$ cat src/rtl/la_pkg.sv
// Shared definitions for the logic-analyzer capture path.
// Used by the capture controller, the sample buffer and the status register block.
package la_pkg;

  localparam int LA_M     = 16;  // default sample/word width
  localparam int LA_CNT_W = 16;  // default post-trigger counter width
  localparam int LA_ST_W  = 3;   // width of the encoded status state

  // Encoding is visible to software through the status readout; keep values fixed.
  typedef enum logic [LA_ST_W-1:0] {
    ST_IDLE    = 3'd0,
    ST_ARMED   = 3'd1,
    ST_CAPTURE = 3'd2,
    ST_DONE    = 3'd3,
    ST_ERROR   = 3'd4
  } la_state_e;

  // A capture is in progress while waiting for, or storing after, the trigger.
  function automatic logic st_busy(input la_state_e s);
    return (s == ST_ARMED) || (s == ST_CAPTURE);
  endfunction

endpackage

$ cat src/rtl/la_capture_ctrl_if.sv
// Sampler/buffer side bundle of the capture controller.
// master: the controller (consumes samples, drives the buffer write port).
// slave:  the environment (sampler front end + buffer).
interface la_capture_ctrl_if
  import la_pkg::*;
#(
  parameter int M = LA_M
);
  logic [M-1:0] sample;
  logic         sample_vld;
  logic         buf_overflow;
  logic [M-1:0] word_out;
  logic         word_stb;

  modport master (
    input  sample,
    input  sample_vld,
    input  buf_overflow,
    output word_out,
    output word_stb
  );

  modport slave (
    output sample,
    output sample_vld,
    output buf_overflow,
    input  word_out,
    input  word_stb
  );
endinterface

$ cat src/rtl/la_trig_match.sv
// Combinational trigger matcher: masked level compare, plus an optional
// per-bit edge requirement against the previous valid sample.
// Build option: TRIG_EDGE_EN enables the edge term; otherwise edge_i is ignored.
module la_trig_match
  import la_pkg::*;
#(
  parameter int M = LA_M
)(
  input  logic [M-1:0] sample_i,
  input  logic [M-1:0] prev_i,
  input  logic         prev_vld_i,
  input  logic [M-1:0] mask_i,
  input  logic [M-1:0] value_i,
  input  logic [M-1:0] edge_i,
  output logic         hit_o
);

  logic lvl_ok;
  logic edge_ok;

  assign lvl_ok = (((sample_i ^ value_i) & mask_i) == '0);

`ifdef TRIG_EDGE_EN
  // Every edge-qualified bit must differ from the previous sample; with no
  // history yet, only an empty edge set can pass.
  assign edge_ok = (edge_i == '0) ||
                   (prev_vld_i && (((~(sample_i ^ prev_i)) & edge_i) == '0));
`else
  logic unused_edge;
  assign unused_edge = ^{prev_i, prev_vld_i, edge_i};
  assign edge_ok     = 1'b1;
`endif

  assign hit_o = lvl_ok && edge_ok;

endmodule

$ cat src/rtl/la_capture_ctrl.sv
// Logic-analyzer capture sequencer: arm, wait for trigger, then push the
// trigger sample plus post_count further samples into the circular buffer
// via a paced word/strobe write port.
// Build option: TRIG_EDGE_EN adds edge-qualified triggering with a history register.
module la_capture_ctrl
  import la_pkg::*;
#(
  parameter int M      = LA_M,
  parameter int CNT_W  = LA_CNT_W,
  parameter int STB_HI = 2,
  parameter int GAP    = 4
)(
  input  logic                rdclk_i,
  input  logic                nreset_i,
  input  logic                en_i,
  input  logic                arm_i,
  input  logic                abort_i,
  input  logic [M-1:0]        trig_mask_i,
  input  logic [M-1:0]        trig_value_i,
  input  logic [M-1:0]        trig_edge_i,
  input  logic [CNT_W-1:0]    post_count_i,
  la_capture_ctrl_if.master   bus,
  output logic                busy_o,
  output logic                done_o,
  output logic                err_o,
  output logic [LA_ST_W-1:0]  state_o
);

  // Gap timer: loaded with GAP-1 on a strobe rise, counts down to 0.
  // Zero means the next rise may happen on the following edge.
  localparam int              TW       = $clog2(GAP + 1);
  localparam logic [TW-1:0]   TMR_LOAD = TW'(GAP - 1);
  localparam logic [TW-1:0]   STB_LAST = TW'(GAP - STB_HI);

  la_state_e        state_q, state_d;
  logic [CNT_W-1:0] cnt_q, cnt_d;
  logic [TW-1:0]    tmr_q, tmr_d;
  logic             stb_q, stb_d;
  logic [M-1:0]     word_q, word_d;
  logic             err_q, err_d;

  logic             gap_free;
  logic             start;
  logic             hit;
  logic [M-1:0]     prev_s;
  logic             prev_vld_s;

  assign gap_free = (tmr_q == '0);

  la_trig_match #(.M(M)) u_match (
    .sample_i   (bus.sample),
    .prev_i     (prev_s),
    .prev_vld_i (prev_vld_s),
    .mask_i     (trig_mask_i),
    .value_i    (trig_value_i),
    .edge_i     (trig_edge_i),
    .hit_o      (hit)
  );

  // Next-state, counter, error and strobe-start decisions.
  // A trigger seen while a previous strobe's gap window is still open (only
  // possible right after abort/overflow) is not taken, so the trigger sample
  // is always the first word actually written.
  always_comb begin
    state_d = state_q;
    cnt_d   = cnt_q;
    err_d   = err_q;
    start   = 1'b0;
    if (abort_i) begin
      state_d = ST_IDLE;
    end else begin
      case (state_q)
        ST_IDLE, ST_DONE, ST_ERROR: begin
          if (arm_i) begin
            state_d = ST_ARMED;
            cnt_d   = post_count_i;
            err_d   = 1'b0;
          end
        end
        ST_ARMED: begin
          if (bus.buf_overflow) begin
            state_d = ST_ERROR;
            err_d   = 1'b1;
          end else if (bus.sample_vld && hit && gap_free) begin
            state_d = ST_CAPTURE;
            start   = 1'b1;
          end
        end
        ST_CAPTURE: begin
          if (bus.buf_overflow) begin
            state_d = ST_ERROR;
            err_d   = 1'b1;
          end else if (cnt_q == '0) begin
            // All words issued; finish once the last strobe and its gap are over.
            if (gap_free) state_d = ST_DONE;
          end else if (bus.sample_vld) begin
            if (gap_free) begin
              start = 1'b1;
              cnt_d = cnt_q - CNT_W'(1);
            end else begin
              err_d = 1'b1;  // sample lost: buffer port still busy
            end
          end
        end
        default: state_d = ST_IDLE;
      endcase
    end
  end

  // Write-port pacing: word latched at strobe start, strobe held STB_HI cycles.
  always_comb begin
    word_d = start ? bus.sample : word_q;
    tmr_d  = start ? TMR_LOAD : (gap_free ? tmr_q : tmr_q - TW'(1));
    stb_d  = start | (stb_q & (tmr_q > STB_LAST));
  end

  // State and datapath registers; en_i freezes everything, reset overrides it.
  always_ff @(posedge rdclk_i) begin
    if (!nreset_i) begin
      state_q <= ST_IDLE;
      cnt_q   <= '0;
      tmr_q   <= '0;
      stb_q   <= 1'b0;
      word_q  <= '0;
      err_q   <= 1'b0;
    end else if (en_i) begin
      state_q <= state_d;
      cnt_q   <= cnt_d;
      tmr_q   <= tmr_d;
      stb_q   <= stb_d;
      word_q  <= word_d;
      err_q   <= err_d;
    end
  end

`ifdef TRIG_EDGE_EN
  logic [M-1:0] prev_q, prev_d;
  logic         hist_q, hist_d;

  // Edge history restarts on every entry to ARMED; each valid sample seen
  // while ARMED becomes the reference for the next one.
  always_comb begin
    prev_d = prev_q;
    hist_d = hist_q;
    if (state_q != ST_ARMED && state_d == ST_ARMED) begin
      hist_d = 1'b0;
    end else if (state_q == ST_ARMED && bus.sample_vld) begin
      prev_d = bus.sample;
      hist_d = 1'b1;
    end
  end

  // History registers follow the same reset/enable rules as the main state.
  always_ff @(posedge rdclk_i) begin
    if (!nreset_i) begin
      prev_q <= '0;
      hist_q <= 1'b0;
    end else if (en_i) begin
      prev_q <= prev_d;
      hist_q <= hist_d;
    end
  end

  assign prev_s     = prev_q;
  assign prev_vld_s = hist_q;
`else
  assign prev_s     = '0;
  assign prev_vld_s = 1'b0;
`endif

  assign bus.word_out = word_q;
  assign bus.word_stb = stb_q;
  assign busy_o       = st_busy(state_q);
  assign done_o       = (state_q == ST_DONE);
  assign err_o        = err_q;
  assign state_o      = state_q;

endmodule

$ cat src/flat_wrapper.sv
// flat-port wrapper written by rule: the top's interface ports become plain ports
module la_capture_ctrl_flat import la_pkg::*;
#(
  parameter int M      = LA_M,
  parameter int CNT_W  = LA_CNT_W,
  parameter int STB_HI = 2,
  parameter int GAP    = 4
)
  (rdclk_i, nreset_i, en_i, arm_i, abort_i, trig_mask_i, trig_value_i, trig_edge_i, post_count_i, busy_o, done_o, err_o, state_o, bus_sample, bus_sample_vld, bus_buf_overflow, bus_word_out, bus_word_stb);
  la_capture_ctrl_if #(.M(M)) bus_i ();
  input  logic rdclk_i;
  input  logic nreset_i;
  input  logic en_i;
  input  logic arm_i;
  input  logic abort_i;
  input  logic [M-1:0] trig_mask_i;
  input  logic [M-1:0] trig_value_i;
  input  logic [M-1:0] trig_edge_i;
  input  logic [CNT_W-1:0] post_count_i;
  output logic busy_o;
  output logic done_o;
  output logic err_o;
  output logic [LA_ST_W-1:0] state_o;
  input wire logic [$bits(bus_i.sample)-1:0] bus_sample;
  input wire logic [$bits(bus_i.sample_vld)-1:0] bus_sample_vld;
  input wire logic [$bits(bus_i.buf_overflow)-1:0] bus_buf_overflow;
  output wire logic [$bits(bus_i.word_out)-1:0] bus_word_out;
  output wire logic [$bits(bus_i.word_stb)-1:0] bus_word_stb;
  assign bus_i.sample = bus_sample;
  assign bus_i.sample_vld = bus_sample_vld;
  assign bus_i.buf_overflow = bus_buf_overflow;
  assign bus_word_out = bus_i.word_out;
  assign bus_word_stb = bus_i.word_stb;
  la_capture_ctrl #(.M(M), .CNT_W(CNT_W), .STB_HI(STB_HI), .GAP(GAP)) u_core (.rdclk_i(rdclk_i), .nreset_i(nreset_i), .en_i(en_i), .arm_i(arm_i), .abort_i(abort_i), .trig_mask_i(trig_mask_i), .trig_value_i(trig_value_i), .trig_edge_i(trig_edge_i), .post_count_i(post_count_i), .bus(bus_i), .busy_o(busy_o), .done_o(done_o), .err_o(err_o), .state_o(state_o));
endmodule
$ cat config.mk
export PLATFORM = asap7
export DESIGN_NAME = la_capture_ctrl_flat
export DESIGN_NICKNAME = d
export VERILOG_FILES = /design/src/rtl/la_pkg.sv /design/src/rtl/la_capture_ctrl_if.sv /design/src/rtl/la_trig_match.sv /design/src/rtl/la_capture_ctrl.sv /design/src/flat_wrapper.sv
export SDC_FILE = /design/constraint.sdc
export NUM_CORES = 1
export LEC_CHECK = 0
export BUFFER_PORTS_ARGS = -buffer_cell BUFx2_ASAP7_75t_R
export CAP_MARGIN = 0
export CORE_MARGIN = 1
export CORE_UTILIZATION = 40
export CORNER = BC
export DETAILED_ROUTE_END_ITERATION = 7
export PLACE_DENSITY = 0.67
export SKIP_CTS_REPAIR_TIMING = 1
export SLEW_MARGIN = 5
export SYNTH_ARGS = -nofsm -noshare
export SYNTH_HDL_FRONTEND = slang
export SYNTH_SLANG_ARGS = --single-unit
$ cat constraint.sdc
# times in ps, capacitances in fF
create_clock -name rdclk_i -period 410 [get_ports rdclk_i]
set_clock_uncertainty 5 [all_clocks]
set_input_delay 61.5 -clock rdclk_i [delete_from_list [all_inputs] [get_ports rdclk_i]]
set_output_delay 61.5 -clock rdclk_i [all_outputs]
set_load 2 [all_outputs]
==> results.md, run 1 <==
* Number of cells on the worst hold path at 2
* Number of endpoints with negative hold slack in the final report at 0
* Via count of the first global-routing pass at 2,991
* Worst-case hold path end point: u_core.bus.word_out[14]
* M3 layer wire length in the routed design at 345 um
* M4 layer wire length in the routed design at 113 um
* Routed len/inst at 1.767 um
* Maximum number of pins on one net before global-route repair at 40
* Worst min-delay path startpoint: bus_sample[14]
* Wire length of the first global-routing pass at 1.325 mm
* Share of the yosys chip area belonging to registers at 0.3118
* Path class of the lowest-slack min-delay path: primary input to flip-flop
* Routing usage on M2 at 0.1555
* Synthesis Warnings at 1
* Net switching share of the total power at 0.2844
* Slew at the pin closest to its max-slew limit at 96.26 ps
* Minimum setup slack after placement at 113.0 ps
* Area growth, synth to finish at 21.71%
* Fin crit share at 0.7330
* CTS Buffer Depth at 2
* Std cell rows at 35
* Global route hottest layer: M2
* Arrival time reported for the critical path endpoint at 328 ps
* Critical Path Most Common Cell: OR3x1
* Dominant register cell in the synthesized netlist: DFFHQNx1
* Worst-case hold slack at 34.62 ps
* Effective utilization at floorplan at 0.4119
* Data required time of the worst path at 437 ps
* Fraction of final layout cells with drive strength greater than 1 at 0.4909
* Number of pins exceeding their max-slew limit in the final report at 0
* Net switching component of the power at 106.5 uW
* HPWL after DPL at 613 um
* Antenna diode instance count at 0
* Number of I/O pins at 110
* Setup ws final at 109.5 ps
* Total routed wire length on the M2 layer at 312 um
* Max Clock Freq at 3327 MHz
* Relative slew slack at 0.6992
* Global routing M3 resource utilization at 0.1313
* CTS root buf: BUFx2
* Post-synth cell types at 36
* Static power due to leakage at 29.10 nW
* Final core utilization at 0.5013
* Slowest cell on crit path: OR3x2
* Largest voltage drop on the vdd net at 2.134 mV
* Number of instances in the synthesized netlist at 300
* Power share of the sequential group at 0.427
* TNS Setup at 0 ps
* Delay of the slowest cell on the worst path at 59 ps
* Max FO, Critical Path at 33
* Routed Wire Length at 804 um
* Post-synthesis cell area at 37.41 um^2
* Count of input and output buffers at 93
* Gate family responsible for the most delay along the worst path: simple AND/OR/NAND/NOR gates
* Worst-path clk slew at 31 ps
* Worst-path cell chain: INVx2 -> OR3x2 -> OR3x1 -> OA31x2 -> OR3x1 -> BUFx3 -> NAND2x1 -> OA211x2
* Total global-route track usage at 0.07370
* Internal power at 267.8 uW
* Die height at 11.67 um
* Combinational Power Share at 0.277
* FF-to-FF Start: u_core.state_o[0]
* Gpl congestion at 0.5434
* Post-Synthesis Net Count at 387
* Worst flop-to-flop path endpoint: u_core.bus.word_out[10]
* Syn_area_per_cell at 0.1247 um^2
* Number of design rule violations left after detail routing at 0
* Length of the first detailed-routing pass in iterations at 3
* Iteration-0 DRC count of the detailed router at 61
* R2r worst-path depth at 8
* Number of register bits inferred by synthesis at 40
* TritonCTS Buffers at 5
* Post-layout nets at 471
* Remaining number of nets flagged by the antenna check after routing at 0
* H-tree Lvls at 2
* Std-Cell Core Area at 90.83 um^2
* Horizontal extent of the die at 11.67 um
* Vias per Instance at 6.607
* Number of setup violations in the final report at 0
* Total power per unit cell area at 8221 mW/mm^2
* Category of the worst setup path capture point: flip-flop
* Critical path buffers and inverters at 2
* Run status: finished clean
* Internal reg-to-reg setup slack at 109 ps
* Min Tclk post-route at 300.5 ps
* CTS tree: done
* Worst-skew pair later-pin latency at 41 ps
* Total die area at 136.2 um^2
* Crit Path Class: flip-flop to flip-flop
* Fraction of synthesis flops using an asynchronous set or reset pin at 0
* Overall via count from detail_route at 3,006
* Max-cap violation count at 0
* Grt total ovfl at 0
* Global-route track usage on M4 at 0.05291
* Unrepaired setup endpoints after global routing: false
* Share of power burned in the clock network at 0.295
* Startpoint types: flip-flop
* TritonCTS Sinks at 40
cells by family (layout without fill, tap and decap cells):
kind of cell | count (synthesis) | in the layout | share of synthesized area
AOI/OAI and AO/OA | 98 | 98 | 0.3005
and+or+nand+nor | 90 | 90 | 0.2214
buffers and inverters | 55 | 140 | 0.09353
DFF | 40 | 40 | 0.3118
xor gates and xnor gates | 17 | 17 | 0.07288
cells in the final DEF, fill, tap and decap left out, types with 3 or more instances in the layout:
cell type	count
AND2x2	18
OR4x1	3
OA211x2	26
AO32x1	6
OAI21x1	11
OR3x1	9
XOR2x2	16
AND4x2	3
AND3x1	15
OA21x2	13
INVx1	35
AND4x1	6
AO21x1	21
AOI21x1	5
BUFx2	99
NAND2x1	28
AO22x1	8
DFFHQNx1	40
Yosys cell counts (all sizes together), types with 2 or more instances:
cell type / count / area share
OAI22: 2 / 0.0078
NAND2: 28 / 0.065
INV: 38 / 0.046
OAI21: 11 / 0.034
AND2: 18 / 0.042
OA21: 13 / 0.035
AOI21: 5 / 0.016
OR4: 3 / 0.0082
AO22: 8 / 0.028
OR2: 2 / 0.0047
NAND3: 2 / 0.0086
OR3: 10 / 0.024
OA31: 2 / 0.012
DFFHQN: 40 / 0.31
XOR2: 16 / 0.069
AO32: 6 / 0.019
AND4: 9 / 0.026
AO21: 21 / 0.049
AND3: 15 / 0.035
OA211: 26 / 0.081
BUF: 17 / 0.048
NOR2: 2 / 0.0047
registers in the layout, summed over array words and instances (netlist names):
register,count
u_core.cnt_q,16
u_core.state_o,3
u_core.tmr_q,3
u_core.err_o,1
u_core.bus.word_stb,1
u_core.bus.word_out,16
final cells by class:
| class | count | area [um^2] |
|---|---|---|
| Clock buffer | 8 | 0.9914 |
| Inverter | 38 | 1.720 |
| Tap cell | 70 | 2.041 |
| Timing Repair Buffer | 94 | 6.867 |
| Fill cell | 506 | 45.30 |
| Multi-Input combinational cell | 205 | 22.25 |
| Sequential cell | 40 | 11.66 |
worst max path at each step:
stage / start / endpoint / slack (ps) / cells past startpoint
finish: u_core.state_o[0] / u_core.bus.word_out[10] / 109 / 8
global route: u_core.state_o[0] / u_core.bus.word_out[10] / 100 / 8
CTS: u_core.state_o[0] / u_core.bus.word_out[7] / 114 / 8
detailed placement: u_core.state_o[0] / u_core.bus.word_out[14] / 113 / 8
global placement: u_core.state_o[0] / u_core.bus.word_out[9] / 113 / 8
floorplan: trig_value_i[14] / u_core.bus.word_out[3] / 150 / 9
power by group through the flow:
stage / logic, mW / registers (mW) / clock network (mW)
after floorplan: 0.0810 / 0.165 / 0
after global placement: 0.103 / 0.166 / 0
after detailed placement: 0.103 / 0.166 / 0
after CTS: 0.104 / 0.160 / 0.112
after global routing: 0.108 / 0.161 / 0.116
final: 0.104 / 0.160 / 0.110
through the flow:
step	area, um^2	cells	total power [mW]
global route	45.53	455	0.3842
finish	45.53	455	0.3743
floorplan	37.41	300	0.2456
global placement	44.54	447	0.2686
detailed placement	44.54	447	0.2691
CTS	45.53	455	0.3753
routing by layer:
layer,share of wire,up-vias
M2,0.39,1561
M4,0.14,44
M1,-,1221
M7,0,-
M3,0.43,180
M6,0,0
M5,0.041,0
Note: power is estimated with default switching activity, not from simulation.
==> run 2, diff against run 1 <==
--- a/config.mk
+++ b/config.mk
@@ -5,13 +5,14 @@
 export SDC_FILE = /design/constraint.sdc
 export NUM_CORES = 1
 export LEC_CHECK = 0
+export ABC_AREA = 1
 export BUFFER_PORTS_ARGS = -buffer_cell BUFx2_ASAP7_75t_R
 export CAP_MARGIN = 0
 export CORE_MARGIN = 1
 export CORE_UTILIZATION = 40
 export CORNER = BC
 export DETAILED_ROUTE_END_ITERATION = 7
-export PLACE_DENSITY = 0.67
+export PLACE_DENSITY = 0.66
 export SKIP_CTS_REPAIR_TIMING = 1
 export SLEW_MARGIN = 5
 export SYNTH_ARGS = -nofsm -noshare
==> constraint.sdc (replaced) <==
# times in ps, capacitances in fF
create_clock -name rdclk_i -period 300 [get_ports rdclk_i]
set_clock_uncertainty 5 [all_clocks]
set_input_delay 45 -clock rdclk_i [delete_from_list [all_inputs] [get_ports rdclk_i]]
set_output_delay 45 -clock rdclk_i [all_outputs]
set_load 2 [all_outputs]
==> run 2 against run 1 <==
Cell count up 25%. Area after synthesis is 22% higher. Clock power rose by 66%. Flip-flop and latch count unchanged. Sequential power increased by 34%. Maximum frequency increased by 15%. Power grew 47%. Non-clock buffer count increased by 4. Synthesized cell count increased by 33%. Highest routed layer unchanged.
==> results.md, run 2 <==
* Run status: finished clean
* Number of cells on the worst hold path at 3
* Overall via count from detail_route at 3,362
* R2r worst-path depth at 10
* Maximum number of pins on one net before global-route repair at 36
* Post-synth cell types at 29
* Global-route track usage on M4 at 0.04175
* Unrepaired setup endpoints after global routing: false
* Max Clock Freq at 3817 MHz
* Fin crit share at 0.8733
* Arrival time reported for the critical path endpoint at 287 ps
* Number of register bits inferred by synthesis at 40
* Number of design rule violations left after detail routing at 0
* Horizontal extent of the die at 12.70 um
* Syn_area_per_cell at 0.1151 um^2
* Worst-path clk slew at 19 ps
* Share of power burned in the clock network at 0.333
* M4 layer wire length in the routed design at 101 um
* Number of instances in the synthesized netlist at 398
* Vias per Instance at 5.898
* Routed len/inst at 1.512 um
* Standard cell area after detailed placement at 54.16 um^2
* Worst-case hold path end point: u_core.bus.word_out[7]
* TritonCTS Sinks at 40
* Number of endpoints with negative hold slack in the final report at 0
* Fraction of synthesis flops using an asynchronous set or reset pin at 0
* Synthesis Warnings at 1
* TritonCTS Buffers at 5
* Total global-route track usage at 0.06797
* Dominant register cell in the synthesized netlist: DFFHQNx1
* Net switching share of the total power at 0.3062
* Gate family responsible for the most delay along the worst path: simple AND/OR/NAND/NOR gates
* Critical path buffers and inverters at 3
* HPWL after DPL at 701.3 um
* Number of setup violations in the final report at 0
* CTS Buffer Depth at 2
* Grt total ovfl at 0
* Effective utilization at floorplan at 0.4091
* Total routed wire length on the M2 layer at 336 um
* Fraction of final layout cells with drive strength greater than 1 at 0.3516
* Share of Yosys cell area claimed by the top area cell type at 0.2545
* Global routing M3 resource utilization at 0.1265
* Cell taking the most area after synthesis: DFFHQNx1
* Final design area excluding fillers at 55.42 um^2
* H-tree Lvls at 2
* CTS tree: done
* Internal reg-to-reg setup slack at 38 ps
* M3 layer wire length in the routed design at 388 um
* Data required time of the worst path at 325 ps
* Leading cell type by number of instances after synthesis: INVx1
* CTS root buf: BUFx4
* Worst-skew pair later-pin latency at 43 ps
* TNS Setup at 0 ps
* Post-synthesis cell area at 45.83 um^2
* Post-Synthesis Net Count at 485
* Min Tclk post-route at 262.0 ps
* Crit Path Class: flip-flop to flip-flop
* Count of input and output buffers at 93
* Delay of the slowest cell on the worst path at 48 ps
* Length of the first detailed-routing pass in iterations at 4
* Number of pins exceeding their max-slew limit in the final report at 0
* Routing usage on M2 at 0.1432
* Wire length of the first global-routing pass at 1.455 mm
* Number of I/O pins at 110
* Startpoint types: flip-flop
* Most common cell after layout, fill and taps aside: BUFx2
* Remaining number of nets flagged by the antenna check after routing at 0
* Slew at the pin closest to its max-slew limit at 80.56 ps
* Antenna diode instance count at 0
* Leading cell types in the layout, fill and taps excluded: BUFx2, INVx1, NOR2x1
* Top cells by area in the synthesized netlist: DFFHQNx1, OAI21x1, AOI21x1, NOR2x1, INVx1
* Internal power at 381.9 uW
* Category of the worst setup path capture point: flip-flop
* Total power per unit cell area at 9932 mW/mm^2
* Std-Cell Core Area at 112.0 um^2
* Static power due to leakage at 34.22 nW
* Std cell rows at 39
* Via count of the first global-routing pass at 3,374
* Worst flop-to-flop path endpoint: u_core.bus.word_out[8]
* Cell types with the highest counts after synthesis: INVx1, NOR2x1, OAI21x1
* Path class of the lowest-slack min-delay path: primary input to flip-flop
* Total die area at 161.4 um^2
* Relative slew slack at 0.7483
* Max-cap violation count at 0
* Net switching component of the power at 168.5 uW
* Routed Wire Length at 862 um
* Global route hottest layer: M2
* FF-to-FF Start: u_core.state_o[1]
* Area growth, synth to finish at 20.94%
* Slowest cell on crit path: DFFHQNx1
* Share of the yosys chip area belonging to registers at 0.2545
* Critical Path Most Common Cell: AOI21x1
* Largest voltage drop on the vdd net at 4.164 mV
* Worst-path cell chain: INVx2 -> AND3x4 -> NOR2x2 -> NOR2x1 -> AND2x2 -> INVx1 -> AOI21x1 -> BUFx6f -> OAI21x1 -> AOI21x1
* Iteration-0 DRC count of the detailed router at 31
* Gpl congestion at 0.5394
* Max FO, Critical Path at 35
* Worst min-delay path startpoint: bus_sample[7]
* Die height at 12.70 um
* Post-layout nets at 578
* Combinational Power Share at 0.277
* Power share of the sequential group at 0.390
[run 2: changes by cell type after synthesis, sizes merged, moves of 7 or more]
cell / before / now
XOR2: 16 / 5
INV: 38 / 72
OA211: 26 / 0
AOI21: 5 / 38
OAI21: 11 / 42
AND2: 18 / 31
OR3: 10 / 0
NAND3: 2 / 9
AND4: 9 / 0
AOI211: 0 / 9
NOR2: 2 / 52
[run 2: logic make-up (layout without fill, tap and decap cells)]
kind of cell	after synthesis	after routing	synth area share
buffers and inverters	84	178	0.09672
AOI/OAI and AO/OA	129	129	0.3242
DFF	40	40	0.2545
xor gates and xnor gates	6	6	0.02100
and+or+nand+nor	139	139	0.3035
[run 2: power groups by stage]
stage,clock (mW),combinational (mW),sequential [mW]
after global placement,0,0.152,0.222
after CTS,0.187,0.154,0.215
after global routing,0.193,0.160,0.215
after detailed placement,0,0.153,0.223
final,0.183,0.153,0.215
after floorplan,0,0.117,0.222
[run 2: cell type report]
class | instances | area [um^2]
Fill cell | 611 | 56.60
Multi-Input combinational cell | 274 | 29.73
Sequential cell | 40 | 11.66
Timing Repair Buffer | 98 | 7.275
Inverter | 72 | 3.222
Tap cell | 78 | 2.274
Clock buffer | 7 | 1.181
Clock inverter | 1 | 0.07290
[run 2: worst register-to-register path, delay by kind of cell (launching register included)]
kind / cells / stage delay [ps]
and+or+nand+nor: 4 / 92
AOI/OAI and AO/OA: 3 / 58
buffers and inverters: 3 / 47
DFF: 1 / 48
[run 2: per-stage QoR]
step / worst slack, ps / hold WS, ps / std cells / utilization / power, mW
floorplan: 62.22 / 33.65 / 398 / - / 0.3394
global placement: 50.32 / 34.91 / 562 / 0.4835 / 0.3747
detailed placement: 50.44 / 35.15 / 562 / 0.4835 / 0.3760
CTS: 47.22 / 8.836 / 570 / 0.4947 / 0.5556
global route: 31.32 / 7.944 / 570 / 0.4947 / 0.5681
finish: 38.01 / 10.13 / 570 / 0.4947 / 0.5504
[run 2: per-layer routing]
layer  vias up  part of all wire
M2        1707              0.39
M4          44              0.12
M3         153              0.45
M7           -                 0
M1        1458                 -
M5           0             0.042
M6           0                 0
[run 2: how the worst max path moves through the flow]
stage                       from                      end  slack [ps]  cells past startpoint
3_5_place_dp   u_core.state_o[1]  u_core.bus.word_out[13]          50                     10
2_1_floorplan    u_core.cnt_q[0]   u_core.bus.word_out[5]          62                     10
5_1_grt        u_core.state_o[1]   u_core.bus.word_out[9]          31                     10
6_report       u_core.state_o[1]   u_core.bus.word_out[8]          38                     10
3_3_place_gp   u_core.state_o[1]  u_core.bus.word_out[13]          50                     10
4_1_cts          u_core.cnt_q[0]         u_core.cnt_q[10]          47                     10
==> run 3, diff against run 2 <==
--- a/config.mk
+++ b/config.mk
@@ -9,10 +9,11 @@
 export BUFFER_PORTS_ARGS = -buffer_cell BUFx2_ASAP7_75t_R
 export CAP_MARGIN = 0
 export CORE_MARGIN = 1
-export CORE_UTILIZATION = 40
+export CORE_UTILIZATION = 45
 export CORNER = BC
+export CTS_BUF_LIST = BUFx8_ASAP7_75t_R
 export DETAILED_ROUTE_END_ITERATION = 7
-export PLACE_DENSITY = 0.66
+export PLACE_DENSITY = 0.72
 export SKIP_CTS_REPAIR_TIMING = 1
 export SLEW_MARGIN = 5
 export SYNTH_ARGS = -nofsm -noshare
==> run 3 against run 2 <==
Count of clock-buffer cells in the layout fell by 2. Clock power fell by 17%. Sequential power barely moved. Critical path type unchanged.
==> results.md, run 3 (synthesis results as in run 2) <==
* Horizontal extent of the die at 12.09 um
* TritonCTS Buffers at 5
* Fin crit share at 0.8821
* Worst-case hold path end point: u_core.bus.word_out[7]
* Unrepaired setup endpoints after global routing: false
* Fraction of final layout cells with drive strength greater than 1 at 0.3503
* Routed Wire Length at 847 um
* M3 layer wire length in the routed design at 382 um
* Maximum number of pins on one net before global-route repair at 36
* Total routed wire length on the M2 layer at 330 um
* Worst min-delay path startpoint: bus_sample[7]
* FF-to-FF Start: u_core.state_o[1]
* CTS root buf: BUFx8
* Crit Path Class: flip-flop to flip-flop
* Remaining number of nets flagged by the antenna check after routing at 0
* H-tree Lvls at 2
* Overall via count from detail_route at 3,291
* Category of the worst setup path capture point: flip-flop
* Total power per unit cell area at 9456 mW/mm^2
* Arrival time reported for the critical path endpoint at 285 ps
* Wire length of the first global-routing pass at 1.452 mm
* Run status: finished clean
* Static power due to leakage at 33.96 nW
* Max-cap violation count at 0
* TNS Setup at 0 ps
* Max Clock Freq at 3779 MHz
* Startpoint types: flip-flop
* M4 layer wire length in the routed design at 94 um
* Length of the first detailed-routing pass in iterations at 3
* Number of endpoints with negative hold slack in the final report at 0
* Post-layout nets at 578
* TritonCTS Sinks at 40
* Path class of the lowest-slack min-delay path: primary input to flip-flop
* Slew at the pin closest to its max-slew limit at 141.5 ps
* Min Tclk post-route at 264.6 ps
* Routed len/inst at 1.499 um
* Number of I/O pins at 110
* Number of design rule violations left after detail routing at 0
* Worst-skew pair later-pin latency at 38 ps
* Total global-route track usage at 0.07516
* R2r worst-path depth at 10
* Max FO, Critical Path at 35
* Grt total ovfl at 0
* Number of setup violations in the final report at 0
* Worst-path clk slew at 14 ps
* Setup ws final at 35.37 ps
* Effective utilization at floorplan at 0.4567
* Number of cells on the worst hold path at 3
* Minimum setup slack after placement at 45.66 ps
* CTS tree: done
* Leading cell types in the layout, fill and taps excluded: BUFx2, INVx1, NOR2x1
* Worst flop-to-flop path endpoint: u_core.bus.word_out[8]
* Data required time of the worst path at 320 ps
* Total die area at 146.2 um^2
* Relative slew slack at 0.5577
* HPWL after DPL at 709 um
* Count of input and output buffers at 93
* Internal reg-to-reg setup slack at 35 ps
* Std-Cell Core Area at 100.3 um^2
* Largest voltage drop on the vdd net at 3.809 mV
* Std cell rows at 37
* Die height at 12.09 um
* Vias per Instance at 5.825
* Antenna diode instance count at 0
* Most common cell after layout, fill and taps aside: BUFx2
* Gpl congestion at 0.5407
* Number of pins exceeding their max-slew limit in the final report at 0
* Area growth, synth to finish at 20.17%
* CTS Buffer Depth at 2
* Final core utilization at 0.5488
* Via count of the first global-routing pass at 3,350
* Iteration-0 DRC count of the detailed router at 40
## run 3: worst max-delay path by stage
| stage | to | start |
|---|---|---|
| 6_report | u_core.bus.word_out[8] | u_core.state_o[1] |
| 5_1_grt | u_core.bus.word_out[10] | u_core.state_o[1] |
| 4_1_cts | u_core.bus.word_out[10] | u_core.state_o[1] |
| 3_5_place_dp | u_core.bus.word_out[10] | u_core.state_o[1] |
| 3_3_place_gp | u_core.bus.word_out[11] | u_core.state_o[1] |
| 2_1_floorplan | u_core.bus.word_out[5] | u_core.cnt_q[0] |
## run 3: stage by stage
step                      hold slack (ps)  area, um^2  power, mW  std cells
after floorplan                     33.65       45.82     0.3394        398
after detailed placement            35.80       54.05     0.3762        558
after global routing                17.27       55.07     0.5383        565
after CTS                           16.46       55.07     0.5247        565
final                               16.13       55.07     0.5207        565
after global placement              35.41       54.05     0.3746        558
## run 3: area by class of cell
class,instances,area [um^2]
well taps,74,2.158
repair buffers,98,7.275
clock buffers,5,0.8748
flip-flops and latches,40,11.66
multi-input cells,274,29.73
clock inverters,2,0.1458
inverters,72,3.222
fillers,582,45.27
## run 3: per-layer routing
| metal | global-route usage | part of all wire |
|---|---|---|
| M3 | 0.1360 | 0.45 |
| M6 | 0 | 0 |
| M4 | 0.04458 | 0.11 |
| M2 | 0.1635 | 0.39 |
| M5 | 0.02767 | 0.047 |
| M7 | 0 | 0 |
## run 3: worst max-delay path, cell delays in order (launching register included)
cell and delay (ps):
DFFHQNx1 47, INVx2 17, AND3x4 40, NOR2x2 21
NOR2x1 13, AND2x2 18, INVx1 8, AOI21x1 11
BUFx6f 22, OAI21x1 15, AOI21x1 11
## run 3: power by group
part	internal, mW	switching (mW)	total [mW]
Sequential	0.209	0.00694	0.216
Combinational	0.0658	0.0868	0.153
Clock	0.0787	0.0730	0.152
Total	0.354	0.167	0.521
